## src/rtl/signed_addsub_seq.sv

```systemverilog
`default_nettype none
// ============================================================================
//  Module      : signed_addsub_seq
//  Description : Multi-cycle signed two's-complement adder/subtractor.
//                WIDTH-bit operands are summed CHUNK bits per clock through a
//                single narrow adder slice, with the carry rippled between
//                cycles. Valid/ready handshakes on the input and output
//                sides. Reports overflow, negative and zero flags.
//                Optional macro SIGNED_ADDSUB_SAT_EN clamps the result on
//                signed overflow instead of wrapping.
//  Revision    : 1.0 - initial release
// ============================================================================
module signed_addsub_seq #(
    parameter int WIDTH = 32,
    parameter int CHUNK = 8
) (
    input  logic             clk,
    input  logic             rst,
    input  logic             in_valid,
    output logic             in_ready,
    input  logic             op_sub,
    input  logic [WIDTH-1:0] num1,
    input  logic [WIDTH-1:0] num2,
    output logic             out_valid,
    input  logic             out_ready,
    output logic [WIDTH-1:0] s_res,
    output logic             ovf,
    output logic             neg,
    output logic             zero
);

    localparam int NCH  = WIDTH / CHUNK;
    localparam int IDXW = (NCH > 1) ? $clog2(NCH) : 1;
    localparam logic [IDXW-1:0] C_LAST_IDX = IDXW'(NCH - 1);
`ifdef SIGNED_ADDSUB_SAT_EN
    localparam logic [WIDTH-1:0] C_MAX_POS = {1'b0, {(WIDTH-1){1'b1}}};
    localparam logic [WIDTH-1:0] C_MIN_NEG = {1'b1, {(WIDTH-1){1'b0}}};
`endif

    typedef enum logic [1:0] {
        IDLE = 2'd0,
        BUSY = 2'd1,
        DONE = 2'd2
    } state_t;

    state_t            state_q, state_d;
    logic [WIDTH-1:0]  a_q, a_d;
    logic [WIDTH-1:0]  b_q, b_d;           // b already inverted for subtract
    logic              carry_q, carry_d;
    logic [IDXW-1:0]   idx_q, idx_d;
    logic [WIDTH-1:0]  res_q, res_d;
    logic              ovf_q, ovf_d;
    logic              neg_q, neg_d;
    logic              zero_q, zero_d;
    logic              in_ready_q, in_ready_d;
    logic              out_valid_q, out_valid_d;

    logic [CHUNK-1:0]  w_a_chunk;
    logic [CHUNK-1:0]  w_b_chunk;
    logic [CHUNK:0]    w_chunk_sum;
    logic [WIDTH-1:0]  w_raw;
    logic              w_ovf;

    // State register and all registered outputs; reset abandons any operation.
    always_ff @(posedge clk) begin
        if (rst) begin
            state_q     <= IDLE;
            a_q         <= '0;
            b_q         <= '0;
            carry_q     <= 1'b0;
            idx_q       <= '0;
            res_q       <= '0;
            ovf_q       <= 1'b0;
            neg_q       <= 1'b0;
            zero_q      <= 1'b0;
            in_ready_q  <= 1'b0;
            out_valid_q <= 1'b0;
        end else begin
            state_q     <= state_d;
            a_q         <= a_d;
            b_q         <= b_d;
            carry_q     <= carry_d;
            idx_q       <= idx_d;
            res_q       <= res_d;
            ovf_q       <= ovf_d;
            neg_q       <= neg_d;
            zero_q      <= zero_d;
            in_ready_q  <= in_ready_d;
            out_valid_q <= out_valid_d;
        end
    end

    // Chunk adder slice, next-state logic and next values of the outputs.
    always_comb begin
        state_d   = state_q;
        a_d       = a_q;
        b_d       = b_q;
        carry_d   = carry_q;
        idx_d     = idx_q;
        res_d     = res_q;
        ovf_d     = ovf_q;
        neg_d     = neg_q;
        zero_d    = zero_q;

        // One CHUNK-wide slice, fed by the chunk currently selected.
        w_a_chunk   = a_q[idx_q*CHUNK +: CHUNK];
        w_b_chunk   = b_q[idx_q*CHUNK +: CHUNK];
        w_chunk_sum = {1'b0, w_a_chunk} + {1'b0, w_b_chunk} + {{CHUNK{1'b0}}, carry_q};

        // Partial result with this cycle's chunk merged in; complete on the last chunk.
        w_raw = res_q;
        w_raw[idx_q*CHUNK +: CHUNK] = w_chunk_sum[CHUNK-1:0];

        // Same-sign operands producing a different-sign sum means overflow.
        w_ovf = (a_q[WIDTH-1] == b_q[WIDTH-1]) && (w_raw[WIDTH-1] != a_q[WIDTH-1]);

        case (state_q)
            IDLE: begin
                if (in_valid && in_ready_q) begin
                    a_d     = num1;
                    b_d     = op_sub ? ~num2 : num2;
                    carry_d = op_sub;
                    idx_d   = '0;
                    state_d = BUSY;
                end
            end
            BUSY: begin
                res_d   = w_raw;
                carry_d = w_chunk_sum[CHUNK];
                idx_d   = idx_q + IDXW'(1);
                if (idx_q == C_LAST_IDX) begin
                    ovf_d = w_ovf;
`ifdef SIGNED_ADDSUB_SAT_EN
                    if (w_ovf) begin
                        res_d = a_q[WIDTH-1] ? C_MIN_NEG : C_MAX_POS;
                    end
`endif
                    neg_d   = res_d[WIDTH-1];
                    zero_d  = (res_d == '0);
                    state_d = DONE;
                end
            end
            DONE: begin
                if (out_ready && out_valid_q) begin
                    state_d = IDLE;
                end
            end
            default: begin
                state_d = IDLE;
            end
        endcase

        // Handshake flags follow the state being entered so they are registered.
        in_ready_d  = (state_d == IDLE);
        out_valid_d = (state_d == DONE);
    end

    assign in_ready  = in_ready_q;
    assign out_valid = out_valid_q;
    assign s_res     = res_q;
    assign ovf       = ovf_q;
    assign neg       = neg_q;
    assign zero      = zero_q;

endmodule
`default_nettype wire

```

## config.mk

```make
export PLATFORM = asap7
export DESIGN_NAME = signed_addsub_seq
export DESIGN_NICKNAME = d
export VERILOG_FILES = /design/src/rtl/signed_addsub_seq.sv
export SDC_FILE = /design/constraint.sdc
export NUM_CORES = 1
export LEC_CHECK = 0
export BUFFER_PORTS_ARGS = -buffer_cell BUFx2_ASAP7_75t_R
export CAP_MARGIN = 20
export CORE_MARGIN = 1
export CORE_UTILIZATION = 58
export CORNER = TC
export CTS_CLUSTER_DIAMETER = 15
export DETAILED_ROUTE_END_ITERATION = 8
export GPL_ROUTABILITY_DRIVEN = 0
export HOLD_SLACK_MARGIN = 15.0
export PLACE_DENSITY = 0.87
export SLEW_MARGIN = 20
export SYNTH_ARGS = -nofsm -noshare
export SYNTH_HDL_FRONTEND = slang
export SYNTH_SLANG_ARGS = --single-unit
```

## constraint.sdc

```tcl
# times in ps, capacitances in fF
create_clock -name clk -period 690 [get_ports clk]
set_input_delay 0 -clock clk [delete_from_list [all_inputs] [get_ports clk]]
set_output_delay 0 -clock clk [all_outputs]
set_load 2 [all_outputs]
```

Word-level counts from Yosys, hierarchy flattened
Cells that the tools add are included.
{"block": "word_totals", "regBits": 106, "in_bits": 69, "word_cells": 47}
{"block": "classes", "add_sub_neg": 4, "n_eq_ne": 7, "n_shift": 4, "muxes": 10, "bitwise_logic": 1, "n_reduce_logical": 10}
{"operator": "32-bit by 6-bit variable part select with 8-bit output", "count": 2}
{"operator": "5-bit negation with 34-bit output", "count": 1}
{"operator": "8-bit by 34-bit variable shift with 32-bit output (first input constant)", "count": 1}
{"operator": "8-bit by 34-bit variable part select with 32-bit output", "count": 1}
{"operator": "32-bit bitwise mux", "count": 1}
{"operator": "32-bit logical NOT", "count": 1}
{"operator": "32-bit 2-to-1 mux", "count": 1}
{"operator": "32-bit inverter", "count": 1}
{"operator": "8-bit by 8-bit adder with 9-bit output", "count": 1}
{"operator": "9-bit by 1-bit adder with 9-bit output", "count": 1}
{"operator": "2-bit 2-to-1 mux", "count": 4}
{"operator": "2-bit equality test (second input constant)", "count": 3}
{"operator": "2-bit one-hot mux with 3 select lines", "count": 1}
{"operator": "2-bit AND reduction", "count": 3}
{"operator": "2-bit logical NOT", "count": 2}
{"operator": "2-bit one-hot mux with 2 select lines", "count": 1}
{"operator": "1-bit logical AND", "count": 3}
{"operator": "2-bit by 1-bit adder with 2-bit output (second input constant)", "count": 1}
{"operator": "2-bit by 1-bit equality test with 1-bit output (second input constant)", "count": 1}
{"operator": "2-bit inequality test (second input constant)", "count": 1}
{"operator": "1-bit one-hot mux with 2 select lines", "count": 1}
{"operator": "2-bit nonzero test", "count": 1}
{"operator": "1-bit equality test", "count": 1}
{"operator": "1-bit 2-to-1 mux", "count": 1}
{"operator": "1-bit inequality test", "count": 1}

Logic depth before layout (Yosys ltp)
Gate-level depths: netlist (run 1).
{"block": "logic_depth", "word_depth": 7, "depth_mapped": 19}

Worst setup path before layout (run 1)
Ideal clock, no wire load.
{"block": "synth_timing", "path_kind": "reg-to-reg", "startpoint": "reg idx_q[0]", "endpoint": "reg zero_q, in the netlist zero", "setup_time_ps": 20.9, "t_arrival_ps": 587.5, "required_time_ps": 669.1, "slack_ps": 81.6, "stages_incl_launch_ff": 18, "synth_period_minus_slack_ps": 608.4, "path_cell_list": "DFFHQNx1 -> BUFx6f -> BUFx3 -> BUFx2 -> BUFx2 -> NAND2x1 -> OA211x2 -> AO21x1 -> FAx1 -> INVx1 -> FAx1 -> AO22x1 -> AO32x1 -> AND5x1 -> OAI21x1 -> OR3x1 -> OR5x1 -> OAI21x1"}
{"block": "synth_between", "elab_chain_cells": 6}
{"element": "from (decl)", "line": "50", "rtl": "logic [IDXW-1:0] idx_q, idx_d;"}
{"element": "from (signal assigned)", "line": "83", "rtl": "idx_q <= idx_d;"}
{"element": "32-bit by 6-bit variable part select with 8-bit output (on tied branches)", "line": "106, 107"}
{"element": "8-bit by 8-bit adder with 9-bit output", "line": "108", "rtl": "w_chunk_sum = {1'b0, w_a_chunk} + {1'b0, w_b_chunk} + {{CHUNK{1'b0}}, carry_q};"}
{"element": "9-bit by 1-bit adder with 9-bit output", "line": "108"}
{"element": "8-bit by 34-bit variable part select with 32-bit output", "line": "112", "rtl": "w_raw[idx_q*CHUNK +: CHUNK] = w_chunk_sum[CHUNK-1:0];"}
{"element": "32-bit bitwise mux", "line": "112"}
{"element": "32-bit logical NOT", "line": "139", "rtl": "zero_d = (res_d == '0);"}
{"element": "to (signal assigned)", "line": "87", "rtl": "zero_q <= zero_d;"}
{"element": "to (decl)", "line": "54", "rtl": "logic zero_q, zero_d;"}
Several ways; a longest one is shown, not always the timed one.
A chain may end at the register's enable or synchronous reset.

Worst setup path in the final report (run 1)
Same ends and word-level chain as after synthesis.

==> results of run 1 <==
[cells in the final DEF (no fill, tap or decap), types with 3 or more instances in the layout]
master,count
BUFx3_ASAP7_75t_R,6
XOR2x2_ASAP7_75t_R,34
DFFHQNx1_ASAP7_75t_R,104
OR3x1_ASAP7_75t_R,13
AO21x1_ASAP7_75t_R,35
OA21x2_ASAP7_75t_R,10
OR4x1_ASAP7_75t_R,9
MAJx2_ASAP7_75t_R,3
AO32x1_ASAP7_75t_R,4
AND3x1_ASAP7_75t_R,10
NAND3x1_ASAP7_75t_R,3
AND4x1_ASAP7_75t_R,12
INVx1_ASAP7_75t_R,61
BUFx2_ASAP7_75t_R,339
AND2x2_ASAP7_75t_R,30
AO31x2_ASAP7_75t_R,3
AOI22x1_ASAP7_75t_R,6
OAI21x1_ASAP7_75t_R,7
AOI21x1_ASAP7_75t_R,9
AO22x1_ASAP7_75t_R,6
AOI211x1_ASAP7_75t_R,11
OA211x2_ASAP7_75t_R,107
OR2x2_ASAP7_75t_R,9
NOR2x1_ASAP7_75t_R,11
NAND2x1_ASAP7_75t_R,94
XNOR2x2_ASAP7_75t_R,4
AO211x2_ASAP7_75t_R,22
BUFx4_ASAP7_75t_R,9
[registers in the layout (all words and copies together), names as in the netlist, 2 cells and up]
signal / cells
s_res: 32
state_q: 2
b_q: 32
idx_q: 2
a_q: 32
[cell usage after synthesis (all sizes together)]
cell type / count
OR2: 9
OR4: 9
BUF: 53
OA21: 10
AO22: 6
OA211: 107
DFFHQN: 105
OR5: 2
MAJ: 3
XNOR2: 4
AND2: 32
XOR2: 34
AND4: 12
NAND2: 94
INV: 64
AO31: 3
AOI22: 6
AO32: 4
AO221: 2
OA22: 1
NOR2: 11
AO211: 22
AOI21: 9
FA: 2
AOI211: 11
AO21: 35
NOR3: 1
OAI21: 7
NAND3: 3
OR3: 13
AND3: 10
AND5: 2
[metrics by stage]
stage | instances | setup slack (ps) | util
4_1_cts | 1025 | 88.0 | 0.725
3_3_place_gp | 837 | 105 | 0.632
2_1_floorplan | 686 | 81.6 | -
3_5_place_dp | 837 | 86.8 | 0.632
5_1_grt | 1084 | 65.1 | 0.753
6_report | 1084 | 78.7 | 0.753
[worst paths after layout]
check                                           start                 to  slack (ps)  depth (start not counted)
worst max-delay path            idx_q[0]$_SDFFE_PP0P_  zero$_SDFFE_PP0P_          79                         14
worst min-delay path                              rst   ovf$_SDFFE_PP0P_          17                          6
worst max register to register  idx_q[0]$_SDFFE_PP0P_  zero$_SDFFE_PP0P_          79                         14
worst min register to register       neg$_SDFFE_PP0P_   neg$_SDFFE_PP0P_          67                          2
[critical path, cell delays in order (launching register included)]
cell	delay (ps)
DFFHQNx2_ASAP7_75t_R	92
BUFx3_ASAP7_75t_R	45
NAND2x1_ASAP7_75t_R	13
OA211x2_ASAP7_75t_R	36
AO21x1_ASAP7_75t_R	28
FAx1_ASAP7_75t_R	56
INVx1_ASAP7_75t_R	26
FAx1_ASAP7_75t_R	91
AO22x1_ASAP7_75t_R	35
AO32x1_ASAP7_75t_R	25
AND5x1_ASAP7_75t_R	43
OAI21x1_ASAP7_75t_R	13
OR3x1_ASAP7_75t_R	30
OR5x1_ASAP7_75t_R	50
OAI21x1_ASAP7_75t_R	15
[cells by family after synthesis]
kind of cell / after synthesis / share of synthesized area
compound gates: 223 / 0.313
xor+xnor: 38 / 0.0664
fa+ha+maj: 5 / 0.00874
buf+inv: 117 / 0.0801
flops: 105 / 0.334
simple gates: 198 / 0.198
[area by class of cell]
class / count / area (um^2) / share of cell area
Sequential cell: 105 / 30.6 / 0.261
Tap cell: 92 / 2.68 / 0.0229
Timing Repair Buffer: 343 / 25.2 / 0.215
Inverter: 64 / 2.90 / 0.0248
Clock buffer: 14 / 1.78 / 0.0152
Multi-Input combinational cell: 464 / 53.8 / 0.459
Clock inverter: 2 / 0.204 / 0.00174
[metal layers]
metal / vias to the layer above / routed length [um]
M1: 3017 / -
M3: 606 / 1300
M2: 4314 / 757
M6: 0 / 0
M7: - / 0
M5: 0 / 112
M4: 114 / 202
[report_power, final]
| group | leakage (nW) | internal, mW | switching (mW) |
|---|---|---|---|
| sequential | 23.4 | 0.196 | 0.0112 |
| clock | 2.56 | 0.0502 | 0.0617 |
| combinational | 81.3 | 0.0856 | 0.0771 |
| total | 107 | 0.332 | 0.150 |
[what timing repair did]
action | 4_1_cts | 5_1_grt
gates resized for setup | 0 | 0
hold buffers | 172 | 59
hold endpoints to repair | 84 | 49
==> results, run 1 <==
- The run finished with clean final reports.
- The overall die area is 213 um^2.
- The M3 capacity usage during global routing is 0.275.
- After synthesis the netlist holds a flip-flop and latch count of 105.
- The number of antenna-violating nets in the routed design is 0.
- The leakage power summed over all cells is 107 nW.
- The cell sitting at the root of the clock tree is a BUFx4_ASAP7_75t_R.
- The floorplan step set the die width to 14.6 um.
- The post-layout minimum cycle time is 611 ps.
- During I/O placement, the number of pins put on the boundary was 106.
- The endpoint kind of the worst setup timing path is a flop.
- By area the synthesized netlist is led by DFFHQNx1_ASAP7_75t_R (33%), OA211x2_ASAP7_75t_R (14%), NAND2x1_ASAP7_75t_R (9.0%).
- The share of cells above drive strength 1 is 0.593.
- The clock insertion delay at the later pin of the skew report is 70 ps.
- The total routing resource utilization after global routing is 0.123.
- The first detailed-routing pass ran for 4 iterations.
- Dividing the detail-routed wire length by the instance count gives 2.19 um.
- The count of final setup violators is 0.
- Dividing the final minimum period by the clock period gives 0.886.
- The clock tree buffer depth is 2.
- The biggest fanout along the worst timing path is 15.
- In the global route stage, M4 resource usage came out at 0.0264.
- The post-detailed-placement half-perimeter wirelength is 1.38 mm.
- The count of final max-slew check failures is 0.
- Hold timing on the final database bottoms out at a slack of 16.8 ps.
- The number of cells produced by synthesis is 686.
- In this run the most used layer during global routing was M3.
- The fill cell total of the finished layout is 645.
- The growth of design area from synthesis to finish is 27.7%.
- The first global-routing pass estimated 3.37 mm of wire.
- The type of the worst setup path is reg -> reg.
- The worst ir drop on vdd is 0.00161 V.
- The number of nets in the synthesized netlist is 757.
- The placeable core area is 156 um^2.
- The routed wire length is 2.37 mm.
- The hold violation count in the final report is 0.
- Setup repair after global routing left no endpoint under its margin.
- The max-slew headroom at the worst pin is 0.349.
- The H-tree level count is 3.
- In the final design database the tool counted 1058 nets.
- Entering global routing, the biggest net connects 87 pins.
- The transition time of the tightest slew-check pin is 208 ps.
- In the routed layout, each cell is associated on average with a via count of 7.43.
- The signal arrival time at the worst endpoint is 670 ps.
- The total power is 0.482 mW.
- The worst setup path is launched from a flop.
- The starting utilization of the core area is 0.590.
- TritonCTS created 9 clock buffers.
- The number of buffers added on ports is 105.
- The clock tree from TritonCTS is done.
- The total of max-cap violations is 0.
- The die extent in y is 14.6 um.
- The post-CTS setup repair buffer count is 0.
- Summing every instance area after synthesis gives 91.8 um^2.
- The synthesized netlist contains 38 unique library cells.
- Between clock sinks in the finished design, the worst skew comes to 5.72 ps.
- The classification of the worst-slack hold path is in -> reg.
- The M2 global-route usage is 0.251.
- For this run, the number of Yosys warnings is 1.
- The via count of the first global-routing pass was 7180.
- The data required time of the critical path is 749 ps.
- After routing the design area is 117 um^2.
- The number of diodes is 0.
- The final route contains 8051 vias.
- The remaining global-route overflow is 0.
- The clock edge transition at the registers on the reported setup and hold paths is 30 ps.
- The cell area power density is 4110 nW/um^2.
- The mean instance size in the synthesized netlist is 0.134 um^2.
- The number of design-rule violations left by the first detailed-router iteration is 244.
- The number of standard-cell rows in the floorplan is 46.
- The share of synthesized area in the top cell type comes to 0.334.
- The placement-stage cell area is 98.3 um^2.
- The achievable frequency is 1.64 GHz.
- The clock sink count is 105.
- The setup TNS after final layout is 0 ps.
- The post-detailed-route DRC marker count is 0.
- For this run, the register share of the synthesized area comes to 0.334.
- The dominant cell type by area after synthesis is DFFHQNx1_ASAP7_75t_R.
Note: power is estimated with default switching activity, not from simulation.
==> run 2, diff against run 1 <==
--- a/config.mk
+++ b/config.mk
@@ -8,13 +8,13 @@
 export BUFFER_PORTS_ARGS = -buffer_cell BUFx2_ASAP7_75t_R
 export CAP_MARGIN = 20
 export CORE_MARGIN = 1
-export CORE_UTILIZATION = 58
+export CORE_UTILIZATION = 63
 export CORNER = TC
 export CTS_CLUSTER_DIAMETER = 15
 export DETAILED_ROUTE_END_ITERATION = 8
 export GPL_ROUTABILITY_DRIVEN = 0
 export HOLD_SLACK_MARGIN = 15.0
-export PLACE_DENSITY = 0.87
+export PLACE_DENSITY = 0.93
 export SLEW_MARGIN = 20
 export SYNTH_ARGS = -nofsm -noshare
 export SYNTH_HDL_FRONTEND = slang
==> constraint.sdc (replaced) <==
# times in ps, capacitances in fF
create_clock -name clk -period 770 [get_ports clk]
set_input_delay 0 -clock clk [delete_from_list [all_inputs] [get_ports clk]]
set_output_delay 0 -clock clk [all_outputs]
set_load 2 [all_outputs]
==> run 2 against run 1 <==
Cell count decreased by 0.74%. Final area increased by 0.19%. Non-clock buffer count decreased by 4. Count of clock-buffer cells in the layout unchanged. Worst hold slack improved by 0.67 ps. Register-to-register slack improved by 36 ps. Via count increased by 3.1%. Die area decreased by 6.9%. Core utilization increased by 6.8 points. Sequential share of layout area about the same. Critical endpoint unchanged.
==> results, run 2 (synthesis results as in run 1) <==
- The run finished with clean final reports.
- In this run, post-CTS repair resized a total of 0 instances.
- The growth of design area from synthesis to finish is 27.9%.
- The buffer cell driving the clock tree root is BUFx4_ASAP7_75t_R.
- The clock tree skew after final layout is 6.18 ps.
- The library cells used most frequently in the layout, excluding fill and tap cells, are BUFx2_ASAP7_75t_R (336), OA211x2_ASAP7_75t_R (107), DFFHQNx1_ASAP7_75t_R (104).
- The transition time of the tightest slew-check pin is 156 ps.
- After clock tree synthesis, the clock-pin slew on the worst setup and hold paths is 32 ps.
- The number of buffers added on ports is 105.
- The biggest fanout along the worst timing path is 27.
- The number of nets in the final layout is 1054.
- The tree built by TritonCTS fans out to 105 sinks.
- The overall die area is 198 um^2.
- In this run the count of I/O pins placed on the die edge is 106.
- After detailed routing, the total wire length is 2.59 mm.
- The post-layout worst setup margin is 115 ps.
- The H-tree generated during clock tree synthesis spans 3 levels.
- The number of design-rule violations left by the first detailed-router iteration is 255.
- The via count of the first global-routing pass came to 7315.
- For this design the static power due to leakage is 108 nW.
- The worst hold path belongs to the class in -> reg.
- The total of max-cap violations is 0.
- Data arrives at the worst endpoint at 715 ps.
- The most frequent standard cell in the layout excluding fill and tap cells is BUFx2_ASAP7_75t_R.
- In the routed design, unresolved DRC markers number 0.
- The placeable core area is 143 um^2.
- The number of diodes is 0.
- In this run the deepest clock path goes through 2 buffers.
- At the end of the flow the core is filled with cells to 0.821.
- The wire length of the first global-routing pass is 3.50 mm.
- The later pin in the worst-skew pair is clocked with a latency of 71 ps.
- The total routing resource utilization after global routing is 0.138.
- Summing over every cut layer, the via total after detailed routing is 8301.
- The largest net degree at the start of global routing is 131.
- The count of nets left with antenna violations once routing finished came out at 0.
- The critical path startpoint category is a flop.
- The minimum hold slack is 17.4 ps.
- STA classifies the critical path endpoint as a flop.
- The post-detailed-placement half-perimeter wirelength is 1.34 mm.
- The first TritonRoute pass finished after 4 iterations.
- The number of buffers added to fix hold violations after cts is 170.
- Of the cells placed in the final design, the portion with a size suffix greater than 1 is 0.591.
- The clock tree from TritonCTS is done.
- The post-CTS setup repair buffer count is 0.
- For this design the ratio of total power to cell area is 3810 nW/um^2.
- The post-layout minimum cycle time is 655 ps.
- Setup repair after global routing left no endpoint under its margin.
- The hold violation count in the final report was 0.
- Global routing finished with a remaining overflow of 0.
- The count of final setup violators is 0.
- Row generation in the floorplan step produced 44 rows.
- The die extent in y is 14.1 um.
- The data required time of the critical path is 830 ps.
- For this configuration, the core starts out at a cell density of 0.641.
- TritonCTS created 9 clock buffers.
- The worst ir drop on vdd is 0.00122 V.
- Before CTS, the worst setup slack after placement is 134 ps.
- After detailed routing, the average wire length per cell comes to 2.41 um.
- The worst pin sits at a relative slew slack of 0.513.
- The average vias per placed instance is 7.71.
- The die extent in x is 14.1 um.
- The setup TNS after final layout is 0 ps.
- The count of final max-slew check failures was 0.
- The critical path is of the reg -> reg type.
- Dividing the final minimum period by the clock period gives 0.850.
- The achievable frequency is 1.53 GHz.
## run 2: changes by cell type in the layout (fill, tap and decap cells not counted)
cell / previous run / this run
BUFx2_ASAP7_75t_R: 339 / 336
BUFx3_ASAP7_75t_R: 6 / 3
BUFx24_ASAP7_75t_R: 1 / 3
INVx3_ASAP7_75t_R: 0 / 2
INVx5_ASAP7_75t_R: 2 / 0
## run 2: through the flow
| step | power (mW) | instance area (um^2) | instances |
|---|---|---|---|
| 3_5_place_dp | 0.310 | 98.0 | 830 |
| 4_1_cts | 0.430 | 113 | 1016 |
| 3_3_place_gp | 0.308 | 98.0 | 830 |
| 2_1_floorplan | 0.294 | 91.8 | 686 |
| 5_1_grt | 0.454 | 117 | 1076 |
| 6_report | 0.447 | 117 | 1076 |
## run 2: critical path, stage by stage (launching register included)
cell	delay, ps
DFFHQNx1_ASAP7_75t_R	107
INVx4_ASAP7_75t_R	54
OA211x2_ASAP7_75t_R	62
AO21x1_ASAP7_75t_R	29
FAx1_ASAP7_75t_R	57
INVx1_ASAP7_75t_R	27
FAx1_ASAP7_75t_R	88
AO22x1_ASAP7_75t_R	36
AO32x1_ASAP7_75t_R	25
AND5x1_ASAP7_75t_R	41
OAI21x1_ASAP7_75t_R	13
OR3x1_ASAP7_75t_R	29
OR5x1_ASAP7_75t_R	51
OAI21x1_ASAP7_75t_R	15
## run 2: worst paths after layout
kind	start	endpoint	slack [ps]	cells after the start
worst max-delay path	idx_q[1]$_SDFFE_PP0P_	zero$_SDFFE_PP0P_	115	13
worst min-delay path	num2[8]	b_q[8]$_SDFFE_PP0P_	17	5
worst max register to register	idx_q[1]$_SDFFE_PP0P_	zero$_SDFFE_PP0P_	115	13
worst min register to register	neg$_SDFFE_PP0P_	neg$_SDFFE_PP0P_	68	2
## run 2: power breakdown
part	total (mW)	internal, mW	switching, mW
combinational	0.149	0.0770	0.0715
clock	0.112	0.0560	0.0565
sequential	0.186	0.175	0.0106
## run 2: routing by layer
layer | GRT usage | wire length [um]
M4 | 0.0350 | 290
M3 | 0.297 | 1370
M7 | 0 | 1
M6 | 0 | 0
M5 | 0.0621 | 180
M2 | 0.276 | 755
## run 2: area by class of cell
cell class	count	area (um^2)
well taps	88	2.57
fillers	512	25.7
multi-input cells	464	53.8
clock inverters	2	0.146
flip-flops and latches	105	30.6
inverters	64	2.90
repair buffers	339	25.2
clock buffers	14	2.14
==> run 3, diff against run 2 <==
--- a/config.mk
+++ b/config.mk
@@ -14,7 +14,7 @@
 export DETAILED_ROUTE_END_ITERATION = 8
 export GPL_ROUTABILITY_DRIVEN = 0
 export HOLD_SLACK_MARGIN = 15.0
-export PLACE_DENSITY = 0.93
+export PLACE_DENSITY = 0.95
 export SLEW_MARGIN = 20
 export SYNTH_ARGS = -nofsm -noshare
 export SYNTH_HDL_FRONTEND = slang
==> run 3 against run 2 <==
Combinational power about the same. Largest cell class unchanged. Largest power group unchanged. Sequential power about the same. Critical path type unchanged. First-iteration DRC count down 20%.
==> results, run 3 (synthesis results as in run 1) <==
- The type of the worst setup path is reg -> reg.
- The share of total power dissipated in sequential elements is 0.428.
- The count of pins on the block boundary is 106.
- The endpoint identified for the worst register-to-register timing path is zero$_SDFFE_PP0P_.
- The placeable core area is 143 um^2.
- The startpoint identified for the worst register-to-register timing path is idx_q[0]$_SDFFE_PP0P_.
- CTS saw 105 sinks.
- The achievable frequency is 1.54 GHz.
- Using the TritonRoute via totals, the vias-per-cell ratio works out to 7.80.
- The biggest fanout along the worst timing path is 42.
- After detailed routing, the M3 layer carries 1.41 mm of wire.
- Measured in cells, the most critical reg-to-reg path has a length of 13.
- The first routing iteration left 203 violations.
- The clock tree synthesis step divided the H-tree into 3 levels.
- The worst setup path is captured at a flop.
- The M2 layer wirelength in the final routing is 761 um.
- The routed wire length is 2.65 mm.
- The internal power of the cells totals 0.296 mW.
- The library cell used most frequently in the layout, excluding fill and tap cells, is BUFx2_ASAP7_75t_R.
- For this run, design rule violations remaining after detail routing come to 0.
- The clock insertion delay at the later pin of the skew report is 71 ps.
- In this run the worst setup path terminates at zero$_SDFFE_PP0P_.
- The routed design uses 310 um of M4 wire.
- The buffer cell driving the clock tree root is BUFx4_ASAP7_75t_R.
- For this design the static power due to leakage is 108 nW.
- For the worst setup path, the data required time is 830 ps.
- After layout, the minimum clock period comes to 649 ps.
- STA classifies the critical path startpoint as a flop.
- The count of final max-slew check failures is 0.
- The wire length of the first global-routing pass is 3.59 mm.
- The tightest min-delay check is of the in -> reg type.
- For this configuration, the core starts out at a cell density of 0.641.
- The count of buffering cells on the critical path with inverters included is 2.
- The die is 14.1 um wide.
- In this run the deepest clock path goes through 2 buffers.
- Of the available clock period, the critical path in the final layout requires 0.842.
- The clock tree from TritonCTS is done.
- The clock edge transition at the registers on the reported setup and hold paths is 32 ps.
- The transition time of the tightest slew-check pin is 162 ps.
- Detailed placement ended at an HPWL of 1.38 mm.
- Power comes to 0.435 mW.
- The via count of the first global-routing pass is 7247.
- The number of standard-cell rows in the floorplan is 44.
- The signal arrival time at the worst endpoint is 708 ps.
- The most numerous cell on the critical path is OAI21x1_ASAP7_75t_R.
- The die extent in y is 14.1 um.
- The run finished with clean final reports.
- The max-slew headroom at the worst pin is 0.494.
- Of the total power, the clock network draws 0.228.
- Fill cells in the final layout number 492.
- Entering global routing, the biggest net connects 131 pins.
- The first element of the critical path is idx_q[0]$_SDFFE_PP0P_.
- In this run the remaining antenna-violating nets after routing total 0.
- Of the cells placed in the final design, the portion with a size suffix greater than 1 is 0.594.
- The overall die area is 198 um^2.
- The via count is 8447.
- Setup slack on the worst reg-to-reg path comes out at 121 ps.
- In the global route stage, overall resource usage came out at 0.142.
- The clock tree skew after final layout is 5.78 ps.
- The area growth from synthesis to layout is 28.1%.
- The family of cells with the greatest summed delay on the critical path is adder cells.
- Setup repair after global routing left no endpoint under its margin.
- The number of buffers added on ports is 105.
- The number of nets in the final layout is 1061.
- The remaining global-route overflow is 0.
- Adding up every negative setup slack in the final design gives 0 ps.
- The power share of the combinational group is 0.344.
- The first-pass detailed-route iteration total is 4.
- The cell area power density is 3700 nW/um^2.
- Summed over all nets, the switching power comes to 0.139 mW.
- The largest incremental delay on the critical path is 111 ps.
- Of the total power, the share spent switching nets is 0.318.
- The routed wirelength normalized by instance count is 2.44 um.
- TritonCTS created 9 clock buffers.
- Setup violations remaining at the end of the flow were counted as 0.
- The hold violation count in the final report came to 0.
- The number of diodes is 0.
- The number of cells on the critical path is 13.
- The total of max-cap violations is 0.
- Walking the worst path, the cells encountered are INVx4 > OAI21x1 > AO21x1 > FAx1 > INVx1 > FAx1 > AO22x1 > AO32x1 > AND5x1 > OAI21x1 > OR3x1 > OR5x1 > OAI21x1.
- In the layout the commonest cells are BUFx2_ASAP7_75t_R (343), OA211x2_ASAP7_75t_R (107), DFFHQNx1_ASAP7_75t_R (104).
- The slowest library cell on the worst path is DFFHQNx2_ASAP7_75t_R.
- Across the VDD grid, the largest voltage drop is 0.00143 V.
## run 3: changes by cell type in the layout (fill, tap and decap cells not counted), sizes merged
cell,delta
BUF,+7
## run 3: worst min path at each step
stage | startpoint | to | depth (start not counted)
floorplan | out_ready | state_q[1]$_SDFF_PP0_ | 2
global placement | rst | idx_q[0]$_SDFFE_PP0P_ | 2
detailed placement | rst | idx_q[0]$_SDFFE_PP0P_ | 2
CTS | num2[30] | b_q[30]$_SDFFE_PP0P_ | 3
global route | num2[24] | b_q[24]$_SDFFE_PP0P_ | 5
finish | num2[24] | b_q[24]$_SDFFE_PP0P_ | 5
## run 3: power groups by stage
stage | registers (mW) | clock network (mW) | logic [mW]
floorplan | 0.190 | 0 | 0.104
global placement | 0.192 | 0 | 0.116
detailed placement | 0.192 | 0 | 0.118
CTS | 0.185 | 0.0968 | 0.135
global route | 0.186 | 0.103 | 0.154
finish | 0.186 | 0.0992 | 0.150
## run 3: what timing repair did
action                    in CTS  in global routing
hold endpoints to repair      72                 44
resized for setup              0                  0
hold buffers                 171                 65
setup buffers                  0                  0
## run 3: final cells by class
cell class / count / area [um^2] / share of cell area
inverters: 64 / 2.90 / 0.0247
clock buffers: 14 / 1.74 / 0.0148
repair buffers: 346 / 25.7 / 0.219
well taps: 88 / 2.57 / 0.0218
clock inverters: 2 / 0.204 / 0.00174
flip-flops and latches: 105 / 30.6 / 0.261
multi-input cells: 464 / 53.8 / 0.458
## run 3: metal layers
| layer | global-route usage | vias up | share of wire |
|---|---|---|---|
| M7 | 0 | - | 0 |
| M6 | 0 | 0 | 0.00038 |
| M5 | 0.0437 | 2 | 0.060 |
| M4 | 0.0380 | 157 | 0.12 |
| M3 | 0.321 | 828 | 0.53 |
| M2 | 0.284 | 4437 | 0.29 |
| M1 | - | 3023 | - |
## run 3: tightest hold or removal path, stage by stage
cell and delay [ps]:
BUFx2_ASAP7_75t_R 13, BUFx2_ASAP7_75t_R 17, BUFx2_ASAP7_75t_R 17, XOR2x2_ASAP7_75t_R 27
OA211x2_ASAP7_75t_R 31
## run 3: metrics by stage
| stage | util | setup WS (ps) | hold WS (ps) | instances | cell area, um^2 |
|---|---|---|---|---|---|
| finish | 0.822 | 121 | 19.6 | 1083 | 118 |
| global route | 0.822 | 116 | 16.6 | 1083 | 118 |
| CTS | 0.785 | 150 | -15.9 | 1017 | 112 |
| detailed placement | 0.685 | 148 | 28.1 | 830 | 98.0 |
| global placement | 0.685 | 167 | 27.1 | 830 | 98.0 |
| floorplan | - | 162 | 15.4 | 686 | 91.8 |
